==> src/rtl/mips_pkg.sv <==
// Shared encodings for the EX-stage multiply/divide unit: op codes, FSM states,
// and the iteration count of the shift-add / restoring-divide loop.
package mips_pkg;

    localparam int MD_ITERS = 32;

    typedef enum logic [1:0] {
        MD_MULT  = 2'b00,
        MD_MULTU = 2'b01,
        MD_DIV   = 2'b10,
        MD_DIVU  = 2'b11
    } md_op_e;

    typedef enum logic [1:0] {
        MD_IDLE = 2'b00,
        MD_CALC = 2'b01,
        MD_FIX  = 2'b10
    } md_state_e;

endpackage

==> src/rtl/mul_div_unit.sv <==
// Iterative MULT/MULTU/DIV/DIVU unit with private HI/LO and MFHI/MFLO/MTHI/MTLO.
// Both datapaths share one 2*WIDTH working register and the iteration counter.
module mul_div_unit
    import mips_pkg::*;
#(
    parameter int WIDTH = 32
) (
    input  logic             clk,
    input  logic             rst_n,
    input  logic             start,
    input  logic [1:0]       op,
    input  logic [WIDTH-1:0] rs_val,
    input  logic [WIDTH-1:0] rt_val,
    input  logic             mthi,
    input  logic             mtlo,
    input  logic             mf_sel,
    output logic [WIDTH-1:0] mf_data,
    output logic             busy,
    output logic             done
);

    localparam int W2   = 2 * WIDTH;
    localparam int CNTW = $clog2(MD_ITERS);

    md_state_e        state_q, state_d;
    logic [CNTW-1:0]  cnt_q, cnt_d;
    logic [W2-1:0]    work_q, work_d;
    logic [WIDTH-1:0] b_q, b_d;
    logic             is_div_q, is_div_d;
    logic             sign_a_q, sign_a_d;
    logic             sign_b_q, sign_b_d;
    logic [WIDTH-1:0] hi_q, hi_d;
    logic [WIDTH-1:0] lo_q, lo_d;
    logic             done_q, done_d;

    // Operand magnitudes; |0x80000000| stays representable as unsigned.
    logic             signed_op;
    logic [WIDTH-1:0] mag_a, mag_b;
    assign signed_op = (op == MD_MULT) || (op == MD_DIV);
    assign mag_a     = (signed_op && rs_val[WIDTH-1]) ? -rs_val : rs_val;
    assign mag_b     = (signed_op && rt_val[WIDTH-1]) ? -rt_val : rt_val;

    // Shift-add step: {acc, multiplier}, one multiplier bit per cycle, LSB first.
    logic [WIDTH:0]  mul_sum;
    logic [W2-1:0]   mul_step;
    assign mul_sum  = {1'b0, work_q[W2-1:WIDTH]} + (work_q[0] ? {1'b0, b_q} : '0);
    assign mul_step = {mul_sum, work_q[WIDTH-1:1]};

    // Restoring step: {remainder, dividend/quotient}, quotient bits shift in at LSB.
    // With a zero divisor the remainder ends up holding the raw dividend magnitude.
    logic [WIDTH:0]   div_trial;
    logic             div_ge;
    logic [WIDTH-1:0] div_rem;
    logic [W2-1:0]    div_step;
    assign div_trial = {work_q[W2-1:WIDTH], work_q[WIDTH-1]};
    assign div_ge    = div_trial >= {1'b0, b_q};
    assign div_rem   = div_ge ? WIDTH'(div_trial - {1'b0, b_q}) : div_trial[WIDTH-1:0];
    assign div_step  = {div_rem, work_q[WIDTH-2:0], div_ge};

    logic [W2-1:0]    prod_neg;
    logic [WIDTH-1:0] quot_neg, rem_neg;
    assign prod_neg = -work_q;
    assign quot_neg = -work_q[WIDTH-1:0];
    assign rem_neg  = -work_q[W2-1:WIDTH];

    always_comb begin
        state_d  = state_q;
        cnt_d    = cnt_q;
        work_d   = work_q;
        b_d      = b_q;
        is_div_d = is_div_q;
        sign_a_d = sign_a_q;
        sign_b_d = sign_b_q;
        hi_d     = hi_q;
        lo_d     = lo_q;
        done_d   = 1'b0;
        case (state_q)
            MD_IDLE: begin
                if (start) begin
                    state_d  = MD_CALC;
                    cnt_d    = '0;
                    is_div_d = op[1];
                    sign_a_d = signed_op && rs_val[WIDTH-1];
                    sign_b_d = signed_op && rt_val[WIDTH-1];
                    work_d   = op[1] ? {{WIDTH{1'b0}}, mag_a} : {{WIDTH{1'b0}}, mag_b};
                    b_d      = op[1] ? mag_b : mag_a;
                end else begin
                    if (mthi) hi_d = rs_val;
                    if (mtlo) lo_d = rs_val;
                end
            end
            MD_CALC: begin
                work_d = is_div_q ? div_step : mul_step;
                cnt_d  = cnt_q + 1'b1;
                if (cnt_q == CNTW'(MD_ITERS - 1)) state_d = MD_FIX;
            end
            MD_FIX: begin
                state_d = MD_IDLE;
                done_d  = 1'b1;
                if (is_div_q) begin
                    lo_d = (b_q == '0) ? '1
                         : ((sign_a_q ^ sign_b_q) ? quot_neg : work_q[WIDTH-1:0]);
                    hi_d = sign_a_q ? rem_neg : work_q[W2-1:WIDTH];
                end else begin
                    {hi_d, lo_d} = (sign_a_q ^ sign_b_q) ? prod_neg : work_q;
                end
            end
            default: state_d = MD_IDLE;
        endcase
    end

    always_ff @(posedge clk or negedge rst_n) begin
        if (!rst_n) begin
            state_q  <= MD_IDLE;
            cnt_q    <= '0;
            work_q   <= '0;
            b_q      <= '0;
            is_div_q <= 1'b0;
            sign_a_q <= 1'b0;
            sign_b_q <= 1'b0;
            hi_q     <= '0;
            lo_q     <= '0;
            done_q   <= 1'b0;
        end else begin
            state_q  <= state_d;
            cnt_q    <= cnt_d;
            work_q   <= work_d;
            b_q      <= b_d;
            is_div_q <= is_div_d;
            sign_a_q <= sign_a_d;
            sign_b_q <= sign_b_d;
            hi_q     <= hi_d;
            lo_q     <= lo_d;
            done_q   <= done_d;
        end
    end

    assign mf_data = mf_sel ? hi_q : lo_q;
    assign busy    = (state_q != MD_IDLE);
    assign done    = done_q;

endmodule

==> config.mk <==
export PLATFORM = ihp-sg13g2
export DESIGN_NAME = mul_div_unit
export DESIGN_NICKNAME = d
export VERILOG_FILES = /design/src/rtl/mips_pkg.sv /design/src/rtl/mul_div_unit.sv
export SDC_FILE = /design/constraint.sdc
export NUM_CORES = 1
export LEC_CHECK = 0
export BUFFER_PORTS_ARGS = -buffer_cell sg13g2_buf_2
export CAP_MARGIN = 5
export CORE_ASPECT_RATIO = 1.25
export CORE_MARGIN = 25
export CORE_UTILIZATION = 45
export CTS_CLUSTER_DIAMETER = 150
export CTS_CLUSTER_SIZE = 7
export DETAILED_ROUTE_END_ITERATION = 16
export PLACE_DENSITY = 0.66
export SLEW_MARGIN = 20
export SYNTH_ARGS = -nofsm -noshare
export SYNTH_HDL_FRONTEND = slang
export SYNTH_SLANG_ARGS = --single-unit
==> constraint.sdc <==
create_clock -name clk -period 2.42 [get_ports clk]
set_input_delay 0.242 -clock clk [delete_from_list [all_inputs] [get_ports clk]]
set_output_delay 0.242 -clock clk [all_outputs]
set_load 0.1 [all_outputs]
# Word level (Yosys, flattened, before mapping)
# Index checks and enable logic that the tools add are counted.
# Widths: inputs -> output; s select.
[classes]
addsub = 8
order_cmp = 1
n_eq_ne = 9
muxes = 28
bitwise = 1
n_reduce_logical = 14
[op_table]
columns = ["cell", "count"]
rows = [
  ["$mux 32", 16],
  ["$mux 64", 3],
  ["$neg 32->32", 4],
  ["$pmux 32 s2", 2],
  ["$pmux 64 s2", 1],
  ["$neg 64->64", 1],
  ["$add 32x32->33", 1],
  ["$ge 33x32->1", 1],
  ["$logic_not 32->1", 1],
  ["$sub 32x32->32", 1],
  ["$ne 2x2->1 const B", 5],
  ["$pmux 5 s2", 1],
  ["$reduce_and 2->1", 3],
  ["$reduce_and 3->1", 2],
  ["$reduce_bool 2->1", 3],
  ["$add 5x1->5 const B", 1],
  ["$eq 5x5->1 const B", 1],
  ["$mux 5", 1],
  ["$eq 2x2->1 const B", 2],
  ["$logic_not 2->1", 2],
  ["$mux 2", 2],
  ["$pmux 2 s2", 1],
  ["$eq 2x1->1 const B", 1],
  ["$logic_and 1x1->1", 2],
  ["other kinds (3)", 3],
]
[totals]
reg_bits = 171
inputBits = 72
output_inout_bits = 34
word_cells = 71

# Longest topological paths before layout
# Gate-level depths: netlist (run 1).
[depth]
word_depth = 7
ltp_mapped = 19
mapped_depth_nobuf = 13

# Worst setup path after synthesis (run 1)
# Ideal clock, no wire load.
[synth_path]
path_type = "reg-to-reg"
from = "reg work_q[0]"
to = "reg hi_q[26]"
setup_ns = 0.128
arrival_ns = 2.295
t_required_ns = 2.292
setup_slack_ns = -0.003
path_stages_with_launch = 20
n_path_buf = 6
period_less_slack_ns = 2.423
path_cell_list = "dfrbpq_1 > buf_4 > or4_1 > buf_4 > nor4_2 > and4_1 > buf_2 > nand4_1 > buf_2 > nor4_2 > and4_1 > buf_8 > nand2b_2 > nor4_2 > or3_1 > buf_8 > nand2_2 > o21ai_1 > xor2_1 > a21oi_1"
[synth_between]
elab_chain_len = 4
[synth_rtl]
columns = ["element", "line", "source"]
rows = [
  ["start, declared", "mul_div_unit.sv:27", "logic [W2-1:0] work_q, work_d;"],
  ["start signal, assigned", "mul_div_unit.sv:127", "work_q <= work_d;"],
  ["$neg 64->64", "mul_div_unit.sv:62", "assign prod_neg = -work_q;"],
  ["$mux 64", "mul_div_unit.sv:105", "{hi_d, lo_d} = (sign_a_q ^ sign_b_q) ? prod_neg : work_q;"],
  ["$mux 32", "mul_div_unit.sv:100", "if (is_div_q) begin"],
  ["$pmux 32 s2", "mul_div_unit.sv:77", "case (state_q)"],
  ["end signal, assigned", "mul_div_unit.sv:132", "hi_q <= hi_d;"],
  ["end, declared", "mul_div_unit.sv:32", "logic [WIDTH-1:0] hi_q, hi_d;"],
]
# Every way passes these cells.
# A chain may end at the register's enable or synchronous reset.

# Worst setup path after layout (run 1)
[layout_path]
from = "reg work_q[0]"
to = "reg hi_q[31]"
# Same word-level chain as after synthesis.

==> results of run 1 <==
## area by class of cell
type,count,area (um^2),area share (%)
clock inverter,11,59.9,0.168
clock buffer,49,2220,6.23
timing repair buffer,631,5450,15.3
inverter,89,488,1.37
sequential,171,8400,23.5
multi-input combinational,1797,19000,53.4
## metrics by stage
step	setup TNS, ns	power [uW]
final	-0.730	24100
after detailed placement	-6.80	18700
after floorplan	0	15300
after global routing	-6.84	25600
after CTS	-0.443	23000
after global placement	-5.70	18500
## synth_stat cells, drive strengths merged (9+ instances only)
cell      n
xnor2   194
nor2b    43
a221oi   28
or2      18
a21o     24
or3      11
a22oi    87
o21ai   300
nand2   286
nand3    36
nor2    206
or4       9
nand2b   41
nor3     66
inv      89
mux2    121
dfrbpq  171
and2     25
nand4    14
xor2     54
buf     312
a21oi   170
nor4     43
## kinds of logic (layout without fill, tap and decap cells)
family	count (synthesis)	in the layout	share of synthesized area, %
AO/OA/AOI/OAI	609	609	19.7
XOR/XNOR	248	248	12.0
buffers and inverters	401	780	9.94
flip-flops	171	171	27.9
multiplexers	121	121	7.31
AND/OR/NAND/NOR	819	819	23.1
## how the worst max path moves through the flow
| stage | end | slack, ns | depth (start not counted) |
|---|---|---|---|
| 2_1_floorplan | hi_q[26] | 0.005 | 19 |
| 3_3_place_gp | work_q[0] | -0.17 | 16 |
| 3_5_place_dp | work_q[0] | -0.17 | 16 |
| 4_1_cts | hi_q[31] | -0.06 | 15 |
| 5_1_grt | hi_q[31] | -0.22 | 15 |
| 6_report | hi_q[31] | -0.08 | 15 |
## power by group through the flow
stage          Clock (uW)  Sequential (uW)  Combinational (uW)
2_1_floorplan           0             5890                9420
3_3_place_gp            0             6550               11900
3_5_place_dp            0             6580               12100
4_1_cts              4140             6570               12300
5_1_grt              4280             6720               14600
6_report             4140             6600               13400
## timing repair
item / in CTS / in global routing
pin swaps: 14 / 94
setup endpoints to repair: 63 / 68
gates cloned: 0 / 0
setup buffers: 16 / 47
gates resized for setup: 21 / 116
## sequential cells by signal, summed over array words and instances (netlist names)
name / count
work_q: 64
b_q: 32
hi_q: 32
lo_q: 32
cnt_q: 5
state_q: 2
done: 1
is_div_q: 1
sign_a_q: 1
sign_b_q: 1
## tightest hold or removal path: cells and delay by family
family	cells	cell delay, ns
buffers and inverters	1	0.06
AO/OA/AOI/OAI	1	0.05
AND/OR/NAND/NOR	1	0.05
## metal layers
layer   vias up  track usage [%]  part of all wire (%)
Metal1     8870                -                     -
Metal5        -                0                 0.055
Metal4       12            0.796                   9.0
Metal3      967             15.7                    40
Metal2     8605             28.6                    51
==> results.json, run 1 <==
{
  "dp.final_hpwl_mm": 65.9,
  "power.density_cell_area_nw_per_um2": 676,
  "max_rail_drop_vdd_mv": 12.3,
  "clock_path_buffers": 3,
  "worst-endpoint-arrival_ns": 2.63,
  "finalCriticalPeriod_ns": 2.50,
  "clockRootBuffer": "sg13g2_buf_16",
  "design.core.area_um2": 66200,
  "leading_cell_type_in_the_layout_fill_and_taps_excluded": "sg13g2_buf_1",
  "fillerInstances": 3835,
  "slew_headroom_pct": 73.1,
  "synthesis.nets": 2441,
  "critical_path.startpoint_type": "flip-flop",
  "initial_utilization_pct": 45.4,
  "floorplan.rows": 76,
  "timing.hold.worst.class": "input pin to flip-flop",
  "tritoncts": "done",
  "hold_path_cell_cnt": 3,
  "worstRegToRegCells": 15,
  "critical_path.endpoint_type": "flip-flop",
  "syn_avg_cell_area_um2": 12.7,
  "fin_crit_sh_pct": 103,
  "drc_errors": 0,
  "worst-path-max-fanout": 5,
  "grt_max_degree": 17,
  "cp-startpoint": "work_q[0]",
  "ant_nets": 0,
  "metal4WireLength_mm": 7.37,
  "synthesis_warnings": 1,
  "cts_hold_buffers": 0,
  "maxCapViolCount": 0,
  "share_of_synthesized_area_occupied_by_flip_flops_and_latches_pct": 27.9,
  "n_antenna_cell": 0,
  "fin_worst_skew_ns": 0.00531,
  "n_tap_cell": 0,
  "synth_top_cells_by_area": "sg13g2_dfrbpq_1 (28%), sg13g2_xnor2_1 (9.4%), sg13g2_o21ai_1 (9.1%), sg13g2_mux2_1 (7.3%), sg13g2_nand2_1 (6.9%)",
  "pwr-share-seq_pct": 27.4,
  "routed-via-count": 18500,
  "drive_above_1_share_pct": 12.3,
  "first_iter_violations": 1637,
  "net-switching-power_uw": 9930,
  "post_synth_num_cell_types": 34,
  "final_cell_area_um2": 35700,
  "grt_remaining_overflow": 0,
  "grt_setup_unrepaired": "true",
  "final_cell_mix": "sg13g2_buf_1 (438), sg13g2_o21ai_1 (300), sg13g2_nand2_1 (280), sg13g2_xnor2_1 (194), sg13g2_nor2_1 (190)",
  "globalRouteTotalUtil_pct": 10.9,
  "final-setup-viol-count": 22,
  "drt-metal2-wl_mm": 41.5,
  "postLayoutCoreUtil_pct": 53.9,
  "ys_seq_elements": 171,
  "grt_pass1_wl_mm": 123,
  "path_clk_slew_ns": 0.02,
  "cts_buffers": 49,
  "slew_viol_final": 0,
  "dpl.cell_count": 2633,
  "cp.required_ns": 2.55,
  "placed_area_um2": 32100,
  "achievable-frequency_mhz": 401,
  "status": "complete, but fails checks",
  "combPwrFrac_pct": 55.5,
  "r2r_end": "hi_q[31]",
  "hold_violations": 0,
  "dp_slack_ns": -0.171,
  "finalWorstSetupSlack_ns": -0.0761,
  "io-pin-count": 106,
  "critPathKind": "flip-flop to flip-flop",
  "finish.net_count": 2811,
  "regToRegStartpoint": "work_q[0]",
  "holdPathEnd": "lo_q[19]",
  "synth_top_cell_area_share_pct": 27.9,
  "synth_largest_area_cell": "sg13g2_dfrbpq_1",
  "fin_cells": 2748,
  "clkLatencyLatePin_ns": 0.30,
  "clkPwrFrac_pct": 17.2,
  "cts.htree.levels": 5,
  "internal_power_uw": 14200,
  "ys.flop_type": "sg13g2_dfrbpq_1",
  "cp_num_buf_inv": 2,
  "number_of_global_route_vias_before_repair": 17300,
  "tritoncts_num_sinks": 171,
  "crit_path_cell_trace": "or4_1 > nor4_2 > and4_1 > nand4_1 > buf_4 > nor4_2 > and4_1 > nand2b_2 > nor4_2 > buf_2 > or3_2 > o21ai_1 > nor2_1 > xnor2_1 > o21ai_1",
  "route.detailed.vias_per_inst": 6.72,
  "switching_share_pct": 41.2,
  "routed_wire_length_per_instance_um": 29.9,
  "drt-pass1-iter-count": 5,
  "worst-r2r-setup-slack_ns": -0.08,
  "min-delay-start": "rs_val[19]",
  "routed_wire_length_on_metal3_mm": 33.1,
  "critPathMaxStageDelay_ns": 0.22,
  "crit_family": "simple AND/OR/NAND/NOR gates",
  "port_buffers": 105,
  "violations": "fanout limit, setup timing",
  "route.final.wire_length_mm": 82.0,
  "dieArea_um2": 95200,
  "critical-path-top-cell-by-count": "sg13g2_nor4_2",
  "worstMarginPinSlew_ns": 0.675,
  "floorplan.die.width_um": 281,
  "p_leak_uw": 2.12,
  "drv_fanout": 1,
  "netlist_area_um2": 30000,
  "synthesis.instances": 2369,
  "die_height_um": 339,
  "antenna_found_initial": 0,
  "place.gp.congestion": 0.548,
  "standard_cell_with_the_maximum_stage_delay_on_the_critical_path": "sg13g2_dfrbpq_2",
  "synthToLayoutAreaGrowth_pct": 18.8,
  "fin_hold_ws_ns": 0.176
}
Note: power is estimated with default switching activity, not from simulation.
==> run 2: changes to the inputs <==
Settings changed: ABC_AREA set to 1, PLACE_DENSITY 0.66 to 0.67.
==> results.json, run 2 <==
{
  "status": "complete, but fails checks",
  "violations": "fanout limit, setup timing",
  "critical_path.startpoint_type": "flip-flop",
  "hold_violations": 0,
  "worst-path-max-fanout": 3,
  "grt_setup_unrepaired": "true",
  "clock_path_buffers": 3,
  "fin_crit_sh_pct": 142,
  "dieArea_um2": 84900,
  "drive_above_1_share_pct": 16.3,
  "place.gp.congestion": 0.570,
  "critical-path-top-cell-by-count": "sg13g2_nor2_2",
  "synthesis_warnings": 1,
  "routed-via-count": 19800,
  "drv_fanout": 1,
  "ant_nets": 0,
  "path_clk_slew_ns": 0.03,
  "final_cell_mix": "sg13g2_buf_1 (764), sg13g2_nand2_1 (275), sg13g2_o21ai_1 (226), sg13g2_inv_1 (200), sg13g2_a21oi_1 (179)",
  "critPathKind": "flip-flop to flip-flop",
  "io-pin-count": 106,
  "achievable-frequency_mhz": 291,
  "syn_avg_cell_area_um2": 11.8,
  "cp.required_ns": 2.66,
  "ys.flop_type": "sg13g2_dfrbpq_1",
  "regMostFlops": "work_q",
  "route.final.wire_length_mm": 93.7,
  "floorplan.rows": 70,
  "power.density_cell_area_nw_per_um2": 667,
  "final-setup-viol-count": 99,
  "first_iter_violations": 2109,
  "finalWorstSetupSlack_ns": -1.01,
  "metal4WireLength_mm": 15.4,
  "antenna_found_initial": 0,
  "drt-pass1-iter-count": 5,
  "cts_buffers": 49,
  "globalRouteTotalUtil_pct": 13.6,
  "synthToLayoutAreaGrowth_pct": 33.5,
  "n_tap_cell": 0,
  "synth_largest_area_cell": "sg13g2_dfrbpq_1",
  "tritoncts_num_sinks": 171,
  "synthesis.nets": 2292,
  "ys_seq_elements": 171,
  "slew_headroom_pct": 83.3,
  "number_of_global_route_vias_before_repair": 17400,
  "clkLatencyLatePin_ns": 0.38,
  "routed_wire_length_on_metal3_mm": 35.1,
  "maxCapViolCount": 0,
  "drc_errors": 0,
  "tns_ns": -66.89,
  "final_cell_area_um2": 34900,
  "dp.final_hpwl_mm": 72.2,
  "synthesis.instances": 2220,
  "tritoncts": "done",
  "design.core.area_um2": 56900,
  "n_antenna_cell": 0,
  "leading_cell_type_in_the_layout_fill_and_taps_excluded": "sg13g2_buf_1",
  "critPathMaxStageDelay_ns": 0.18,
  "largest_register_ffs": 64,
  "port_buffers": 105,
  "routed_wire_length_per_instance_um": 30.7,
  "worst-endpoint-arrival_ns": 3.68,
  "standard_cell_with_the_maximum_stage_delay_on_the_critical_path": "sg13g2_dfrbpq_1",
  "synth.cells.most_frequent": "sg13g2_nand2_1 (380), sg13g2_o21ai_1 (226), sg13g2_inv_1 (218)",
  "max_rail_drop_vdd_mv": 19.3,
  "p_leak_uw": 1.58,
  "cts.htree.levels": 5,
  "worstMarginPinSlew_ns": 0.418,
  "cts_hold_buffers": 0,
  "post_synth_num_cell_types": 31,
  "synth_top_cell_area_share_pct": 32.0,
  "clockRootBuffer": "sg13g2_buf_8",
  "fin_worst_skew_ns": 0.00770,
  "dp_slack_ns": -0.985,
  "finalCriticalPeriod_ns": 3.43,
  "slew_viol_final": 0,
  "placed_area_um2": 30400,
  "die_height_um": 320,
  "grt_remaining_overflow": 0,
  "route.detailed.vias_per_inst": 6.48,
  "synth_top_cells_by_area": "sg13g2_dfrbpq_1 (32%), sg13g2_nand2_1 (11%), sg13g2_o21ai_1 (7.8%), sg13g2_a21oi_1 (7.0%), sg13g2_nor2_1 (5.4%)",
  "initial_utilization_pct": 46.0,
  "share_of_synthesized_area_occupied_by_flip_flops_and_latches_pct": 32.0,
  "grt_max_degree": 17,
  "critical_path.endpoint_type": "flip-flop",
  "grt_pass1_wl_mm": 130,
  "finish.net_count": 3118,
  "drt-metal2-wl_mm": 43.0,
  "synthMostInstantiatedCell": "sg13g2_nand2_1",
  "power_uw": 23300,
  "netlist_area_um2": 26200,
  "timing.hold.worst.class": "input pin to asynchronous set/reset pin",
  "floorplan.die.width_um": 266
}
## run 2: cell types whose count changed after synthesis, sizes merged, moves of 20 or more
| cell | delta |
|---|---|
| buf | -130 |
| a21oi | +31 |
| a221oi | -27 |
| nand2 | +110 |
| xor2 | -21 |
| inv | +135 |
| xnor2 | -103 |
| and2 | -20 |
| o21ai | -74 |
| a22oi | +40 |
| mux2 | -91 |
| nor4 | -34 |
| nand3 | +81 |
## run 2: cell type report
cell class | count | area (um^2)
clock inverters | 11 | 59.9
multi-input cells | 1643 | 16000
repair buffers | 957 | 7700
flip-flops and latches | 171 | 8390
fillers | 3118 | 22000
inverters | 224 | 1330
clock buffers | 49 | 1500
## run 2: kinds of logic (layout without fill, tap and decap cells)
group                     count (synthesis)  after routing  share of synthesized area, %
AOI/OAI and AO/OA                       561            561                          20.4
xor gates and xnor gates                124            124                          6.88
buffers and inverters                   406           1241                          9.84
DFF                                     171            171                          32.0
muxes                                    30             30                          2.08
and+or+nand+nor                         928            928                          28.8
## run 2: metrics by stage
| stage | hold slack (ns) | util [%] | std cells |
|---|---|---|---|
| 2_1_floorplan | 0.261 | - | 2220 |
| 3_3_place_gp | 0.271 | 53.4 | 2714 |
| 3_5_place_dp | 0.280 | 53.4 | 2714 |
| 4_1_cts | 0.0699 | 58.3 | 2906 |
| 5_1_grt | 0.0703 | 61.4 | 3055 |
| 6_report | 0.0986 | 61.4 | 3055 |
## run 2: power breakdown
part / internal [uW] / switching (uW)
clock: 1980 / 1000
sequential: 5760 / 842
combinational: 5000 / 8720
## run 2: timing repair
action / CTS / global route
cloned: 0 / 0
setup buffers: 132 / 198
pin swaps: 36 / 78
hold endpoints to repair: 0 / 0
gates resized for setup: 70 / 162
setup endpoints to repair: 88 / 94
## run 2: path summary, 6_finish.rpt
kind	from	to	slack, ns	cells after the start
setup reg to reg	work_q[2]	hi_q[9]	-1.01	40
min in group clk	rs_val[16]	b_q[16]	0.14	3
setup / recovery	work_q[2]	hi_q[9]	-1.01	40
max in group asynchronous	rst_n	work_q[40]	1.47	4
hold / removal	rst_n	work_q[12]	0.1	1
hold reg to reg	cnt_q[3]	cnt_q[3]	0.30	1
## run 2: worst max-delay path: cells and delay by family, from the launching register on
family,cells,cell delay [ns]
xor gates and xnor gates,1,0.12
DFF,1,0.18
and+or+nand+nor,30,2.33
buffers and inverters,7,0.41
AOI/OAI and AO/OA,2,0.26
## run 2: layer usage
metal   track usage (%)  up-vias  share of wire, %
Metal1                -     9130                 -
Metal2             34.2     9131                46
Metal3             18.4     1495                37
Metal4             3.44       38                16
Metal5           0.0164        -              0.18
